--- src/rtl/sc_backg_lane_datapath_if.sv ---
// sc_backg_lane_datapath_if: command/status bundle between the background state machine and one lane datapath (SC_BACKG_SHIFTCOUNT_EN adds the rotate counter).
interface sc_backg_lane_datapath_if #(parameter int DATAWIDTH = 8);
  logic                 SC_BACKGLANE_clear_InLow;
  logic                 SC_BACKGLANE_load_InLow;
  logic [1:0]           SC_BACKGLANE_shiftselection_InBus;
  logic                 SC_BACKGLANE_upcount_InLow;
  logic [DATAWIDTH-1:0] SC_BACKGLANE_data_InBus;
  logic [DATAWIDTH-1:0] SC_BACKGLANE_lane_OutBus;
  logic                 SC_BACKGLANE_T0_OutLow;
`ifdef SC_BACKG_SHIFTCOUNT_EN
  logic [3:0]           SC_BACKGLANE_shiftcount_OutBus;
`endif
  modport master (
    output SC_BACKGLANE_clear_InLow, SC_BACKGLANE_load_InLow, SC_BACKGLANE_shiftselection_InBus,
           SC_BACKGLANE_upcount_InLow, SC_BACKGLANE_data_InBus,
    input  SC_BACKGLANE_lane_OutBus, SC_BACKGLANE_T0_OutLow
`ifdef SC_BACKG_SHIFTCOUNT_EN
    , input SC_BACKGLANE_shiftcount_OutBus
`endif
  );
  modport slave (
    input  SC_BACKGLANE_clear_InLow, SC_BACKGLANE_load_InLow, SC_BACKGLANE_shiftselection_InBus,
           SC_BACKGLANE_upcount_InLow, SC_BACKGLANE_data_InBus,
    output SC_BACKGLANE_lane_OutBus, SC_BACKGLANE_T0_OutLow
`ifdef SC_BACKG_SHIFTCOUNT_EN
    , output SC_BACKGLANE_shiftcount_OutBus
`endif
  );
endinterface

--- src/rtl/sc_backg_lane_datapath.sv ---
// sc_backg_lane_datapath: background lane rotate register plus pacing timer with terminal flag T0.
// Optional SC_BACKG_SHIFTCOUNT_EN adds a saturating count of applied rotates.
module sc_backg_lane_datapath #(
  parameter int                   DATAWIDTH    = 8,
  parameter int                   COUNT_WIDTH  = 22,
  parameter int                   TICK_LIMIT   = 2500000,
  parameter logic [DATAWIDTH-1:0] INIT_PATTERN = 8'b11000011
) (
  input logic SC_STATEMACHINEBACKG_CLOCK_50,
  input logic SC_STATEMACHINEBACKG_RESET_InHigh,
  sc_backg_lane_datapath_if.slave lane_if
);
  localparam logic [COUNT_WIDTH-1:0] LAST = COUNT_WIDTH'(TICK_LIMIT - 1);
  logic [DATAWIDTH-1:0]   lane, lane_nxt;
  logic [COUNT_WIDTH-1:0] count, count_nxt;
  logic                   clr, ld, up, rot_l, rot_r;
  always_comb begin
    clr       = !lane_if.SC_BACKGLANE_clear_InLow;
    ld        = !lane_if.SC_BACKGLANE_load_InLow;
    up        = !lane_if.SC_BACKGLANE_upcount_InLow;
    rot_l     = lane_if.SC_BACKGLANE_shiftselection_InBus == 2'b10;
    rot_r     = lane_if.SC_BACKGLANE_shiftselection_InBus == 2'b01;
    lane_nxt  = clr ? INIT_PATTERN :
                ld  ? lane_if.SC_BACKGLANE_data_InBus :
                rot_l ? {lane[DATAWIDTH-2:0], lane[DATAWIDTH-1]} :
                rot_r ? {lane[0], lane[DATAWIDTH-1:1]} : lane;
    count_nxt = clr ? '0 :
                !up ? count :
                count == LAST ? '0 : count + COUNT_WIDTH'(1);
  end
  always_ff @(posedge SC_STATEMACHINEBACKG_CLOCK_50 or posedge SC_STATEMACHINEBACKG_RESET_InHigh)
    if (SC_STATEMACHINEBACKG_RESET_InHigh) begin
      lane  <= '0;
      count <= '0;
    end else begin
      lane  <= lane_nxt;
      count <= count_nxt;
    end
  // T0 decodes the registered count only, so command inputs cannot glitch it
  assign lane_if.SC_BACKGLANE_lane_OutBus = lane;
  assign lane_if.SC_BACKGLANE_T0_OutLow   = count != LAST;
`ifdef SC_BACKG_SHIFTCOUNT_EN
  logic [3:0] shift_count;
  always_ff @(posedge SC_STATEMACHINEBACKG_CLOCK_50 or posedge SC_STATEMACHINEBACKG_RESET_InHigh)
    if (SC_STATEMACHINEBACKG_RESET_InHigh) shift_count <= '0;
    else shift_count <= clr ? 4'd0 :
                        (!ld && (rot_l || rot_r) && shift_count != 4'd15) ? shift_count + 4'd1 : shift_count;
  assign lane_if.SC_BACKGLANE_shiftcount_OutBus = shift_count;
`endif
endmodule

--- src/flat_wrapper.sv ---
// flat-port wrapper written by rule: the top's interface ports become plain ports
module sc_backg_lane_datapath_flat 
#(
  parameter int                   DATAWIDTH    = 8,
  parameter int                   COUNT_WIDTH  = 22,
  parameter int                   TICK_LIMIT   = 2500000,
  parameter logic [DATAWIDTH-1:0] INIT_PATTERN = 8'b11000011
)
  (SC_STATEMACHINEBACKG_CLOCK_50, SC_STATEMACHINEBACKG_RESET_InHigh, lane_if_SC_BACKGLANE_clear_InLow, lane_if_SC_BACKGLANE_load_InLow, lane_if_SC_BACKGLANE_shiftselection_InBus, lane_if_SC_BACKGLANE_upcount_InLow, lane_if_SC_BACKGLANE_data_InBus, lane_if_SC_BACKGLANE_lane_OutBus, lane_if_SC_BACKGLANE_T0_OutLow);
  sc_backg_lane_datapath_if #(.DATAWIDTH(DATAWIDTH)) lane_if_i ();
  input logic SC_STATEMACHINEBACKG_CLOCK_50;
  input logic SC_STATEMACHINEBACKG_RESET_InHigh;
  input wire logic [$bits(lane_if_i.SC_BACKGLANE_clear_InLow)-1:0] lane_if_SC_BACKGLANE_clear_InLow;
  input wire logic [$bits(lane_if_i.SC_BACKGLANE_load_InLow)-1:0] lane_if_SC_BACKGLANE_load_InLow;
  input wire logic [$bits(lane_if_i.SC_BACKGLANE_shiftselection_InBus)-1:0] lane_if_SC_BACKGLANE_shiftselection_InBus;
  input wire logic [$bits(lane_if_i.SC_BACKGLANE_upcount_InLow)-1:0] lane_if_SC_BACKGLANE_upcount_InLow;
  input wire logic [$bits(lane_if_i.SC_BACKGLANE_data_InBus)-1:0] lane_if_SC_BACKGLANE_data_InBus;
  output wire logic [$bits(lane_if_i.SC_BACKGLANE_lane_OutBus)-1:0] lane_if_SC_BACKGLANE_lane_OutBus;
  output wire logic [$bits(lane_if_i.SC_BACKGLANE_T0_OutLow)-1:0] lane_if_SC_BACKGLANE_T0_OutLow;
  assign lane_if_i.SC_BACKGLANE_clear_InLow = lane_if_SC_BACKGLANE_clear_InLow;
  assign lane_if_i.SC_BACKGLANE_load_InLow = lane_if_SC_BACKGLANE_load_InLow;
  assign lane_if_i.SC_BACKGLANE_shiftselection_InBus = lane_if_SC_BACKGLANE_shiftselection_InBus;
  assign lane_if_i.SC_BACKGLANE_upcount_InLow = lane_if_SC_BACKGLANE_upcount_InLow;
  assign lane_if_i.SC_BACKGLANE_data_InBus = lane_if_SC_BACKGLANE_data_InBus;
  assign lane_if_SC_BACKGLANE_lane_OutBus = lane_if_i.SC_BACKGLANE_lane_OutBus;
  assign lane_if_SC_BACKGLANE_T0_OutLow = lane_if_i.SC_BACKGLANE_T0_OutLow;
  sc_backg_lane_datapath #(.DATAWIDTH(DATAWIDTH), .COUNT_WIDTH(COUNT_WIDTH), .TICK_LIMIT(TICK_LIMIT), .INIT_PATTERN(INIT_PATTERN)) u_core (.SC_STATEMACHINEBACKG_CLOCK_50(SC_STATEMACHINEBACKG_CLOCK_50), .SC_STATEMACHINEBACKG_RESET_InHigh(SC_STATEMACHINEBACKG_RESET_InHigh), .lane_if(lane_if_i));
endmodule
--- config.mk ---
export PLATFORM = ihp-sg13g2
export DESIGN_NAME = sc_backg_lane_datapath_flat
export DESIGN_NICKNAME = d
export VERILOG_FILES = /design/src/rtl/sc_backg_lane_datapath_if.sv /design/src/rtl/sc_backg_lane_datapath.sv /design/src/flat_wrapper.sv
export SDC_FILE = /design/constraint.sdc
export NUM_CORES = 1
export LEC_CHECK = 0
export BUFFER_PORTS_ARGS = -buffer_cell sg13g2_buf_2
export CAP_MARGIN = 20
export CORE_UTILIZATION = 57
export CTS_CLUSTER_SIZE = 8
export DETAILED_ROUTE_END_ITERATION = 16
export GPL_TIMING_DRIVEN = 0
export HOLD_SLACK_MARGIN = 0.03
export MAX_ROUTING_LAYER = Metal4
export PLACE_DENSITY_LB_ADDON = 0.12
export SETUP_SLACK_MARGIN = 0.02
export SLEW_MARGIN = 5
export SYNTH_ARGS = -nofsm -noshare
export SYNTH_HDL_FRONTEND = slang
export SYNTH_SLANG_ARGS = --single-unit
--- constraint.sdc ---
create_clock -name SC_STATEMACHINEBACKG_CLOCK_50 -period 1.4 [get_ports SC_STATEMACHINEBACKG_CLOCK_50]
set_input_delay 0.21 -clock SC_STATEMACHINEBACKG_CLOCK_50 [delete_from_list [all_inputs] [get_ports SC_STATEMACHINEBACKG_CLOCK_50]]
set_output_delay 0.21 -clock SC_STATEMACHINEBACKG_CLOCK_50 [all_outputs]
set_load 0.02 [all_outputs]
==> flow_summary.ini <==
[timing]
fmax_mhz = 725
maxSlewViolCount = 0
whs_ns = 0.171
finalSetupViolCount = 0
rsz0062_at_grt = yes
fin_crit_ns = 1.38
worst_slack_ns = 0.0212
drv_fanout = 0
worstMarginPinSlew_ns = 0.317
finalHoldViolCount = 0
timing.slew.headroom = 0.874
finalClockSkew_ns = 0.00817
min_period_over_period = 0.985

[global_route]
grt_antenna_before_repair = 0
gr-total-overflow = 0
grt_max_degree = 9
grt_pass1_wl_um = 10300
gr-usage-all-layers = 0.110
grt_pass1_vias = 1627

[cells_and_area]
fin_util = 0.712
multi_input_area_um2 = 1480
fill_cells = 245
stdcell_count = 258
area_growth_pct = 21.3
fin_nets = 273
seq_area_um2 = 1490
n_antenna_cell = 0
final_cell_mix = 36 x buf_1, 24 x buf_2, 21 x nor2_1, 21 x dfrbpq_1, 18 x inv_1
mostFrequentLayoutCell = buf_1
drive_gt1_frac = 0.194

[routing]
wl_metal2_um = 3310
drt_iter0_drc = 153
wl_metal3_um = 2530
vias = 1686
ant_nets = 0
via_per_inst = 6.53
drt_wl_total_um = 6410
dr.max_layer_used = Metal4
post_drt_wl_per_cell_um = 24.8
drt_pass1_iterations = 4
wl_metal4_um = 565
drc_errors = 0

[logic_synthesis]
synth_top_area_cell = dfrbpq_1
synth-simple-area-share = 0.257
yosysWarnings = 1
yosysSeqAreaShare = 0.478
syn_avg_cell_area_um2 = 16.0
synth.distinct_cells = 26
netlist_area_um2 = 3080
synth_comb_area_leader = simple AND/OR/NAND/NOR gates
muxShareOfSynthArea = 0.0531
yosysTopAreaCellShare = 0.478
synth.ff_latch_count = 30
synth_xor_area_frac = 0.0613
synth_compound_area_frac = 0.102
postSynthCellCount = 192
synthTopCellsByArea = dfrbpq_1 48%, mux2_1 5.3%, nor2_1 5.0%
synth_fp_nets = 207

[cts]
numCtsBuffers = 9
h-tree-depth = 3
cts_root_buf = buf_4
cts_tree = done
clock_path_buffers = 2
clock_sinks = 30
clk_pin_slew_ns = 0.04
clk_latency_ns = 0.22

[floorplanning]
die_w_um = 108
io_pins = 24
tap_cells = 0
rows = 19
core_area_um2 = 5240
dieArea_um2 = 11800
start_util = 0.587
die_h_um = 108

[min_path]
hp-class = input port to flop
whs_path_depth = 2

[setup_path]
cp_common_cell = buf_8
path_class = flop to primary output
slowest_delay_ns = 0.22
start_kind = flop
reg2reg_depth = 8
worstSetupEndpointType = primary output
path_cells = and4_1 -> nand4_1 -> or4_1 -> buf_2 -> buf_8 -> buf_8
critical_path_required_ns = 1.19
crit_arrival_ns = 1.17
cp_max_fo = 5
critPathSlowestCell = or4_1

[pwr]
leakage_nw = 114
combPwrFrac = 0.080
p_seq_frac = 0.672
p_switching_mw = 0.295
netSwitchingFraction = 0.166
power_density_nw_per_um2 = 476
internal_power_mw = 1.48
ir_worst_vdd_mv = 5.99
clkPwrFrac = 0.248
power_mw = 1.77

[place]
port_buffers = 22
pre_cts_ws_ns = -0.0314
hpwl_um = 4650
dp.cells = 227
place_congestion = 0.615

[outcome]
outcome = completed

[run]
drv_cap = 0
## worst max-delay path, delay by kind of cell (launching register included)
family,cells,cell delay [ns]
buffers and inverters,3,0.24
DFF,1,0.21
and+or+nand+nor,3,0.50
## synth_stat cells (all sizes together)
cell type / instances
o21ai: 9
buf: 8
nand4: 9
nand2: 6
nor3: 9
mux2: 9
nor2: 21
a21oi: 13
inv: 16
xor2: 6
nand2b: 4
and2: 7
or4: 1
a22oi: 8
xnor2: 7
nor4: 4
a21o: 1
nand3: 12
a221oi: 1
nand3b: 2
dfrbpq: 30
nor2b: 5
and4: 4
## layer usage
| layer | track usage | vias to the layer above |
|---|---|---|
| Metal3 | 0.109 | 88 |
| Metal1 | - | 833 |
| Metal4 | 0.00447 | 0 |
| Metal2 | 0.215 | 765 |
| Metal5 | - | - |
## registers in the layout (all words and copies together), names as in the netlist
register / cells
u_core.count: 22
u_core.lane_if.SC_BACKGLANE_lane_OutBus: 8
## path summary, 6_finish.rpt
check / from / endpoint / slack [ns]
max: u_core.count[8] / lane_if_SC_BACKGLANE_T0_OutLow / 0.02
min in group asynchronous: SC_STATEMACHINEBACKG_RESET_InHigh / u_core.count[6] / 0.46
max reg2reg: u_core.count[8] / u_core.count[18] / 0.09
max in group asynchronous: SC_STATEMACHINEBACKG_RESET_InHigh / u_core.count[16] / 0.62
min reg2reg: u_core.count[21] / u_core.count[21] / 0.34
min: lane_if_SC_BACKGLANE_clear_InLow / u_core.count[9] / 0.17
## power groups by stage
stage	Sequential (mW)	Clock (mW)	Combinational [mW]
final	1.19	0.441	0.141
after global placement	1.20	0	0.123
after floorplan	1.21	0	0.0709
after CTS	1.19	0.448	0.136
after global routing	1.19	0.491	0.155
after detailed placement	1.20	0	0.136
## stage by stage
step / cell area [um^2] / TNS (ns)
finish: 3730 / 0
global placement: 3280 / 0
detailed placement: 3370 / -0.0893
floorplan: 3080 / 0
global route: 3730 / -0.0477
CTS: 3600 / 0
## final cells by class
| cell class | count | share of cell area |
|---|---|---|
| multi-input cells | 138 | 0.396 |
| plain buffers | 8 | 0.0180 |
| flip-flops and latches | 30 | 0.398 |
| repair buffers | 55 | 0.127 |
| inverters | 16 | 0.0233 |
| clock buffers | 9 | 0.0350 |
| clock inverters | 2 | 0.00292 |
## repair_timing
| item | in CTS | in global routing |
|---|---|---|
| resized for setup | 12 | 5 |
| setup endpoints to repair | 2 | 7 |
| hold buffers | 0 | 0 |
| pin swaps | 4 | 4 |
| setup buffers | 5 | 15 |
## logic make-up after synthesis
group	after synthesis
flip-flops	30
AO/OA/AOI/OAI	32
buffers and inverters	24
XOR/XNOR	13
multiplexers	9
AND/OR/NAND/NOR	84
No activity file was read; power rests on OpenSTA's default activity.
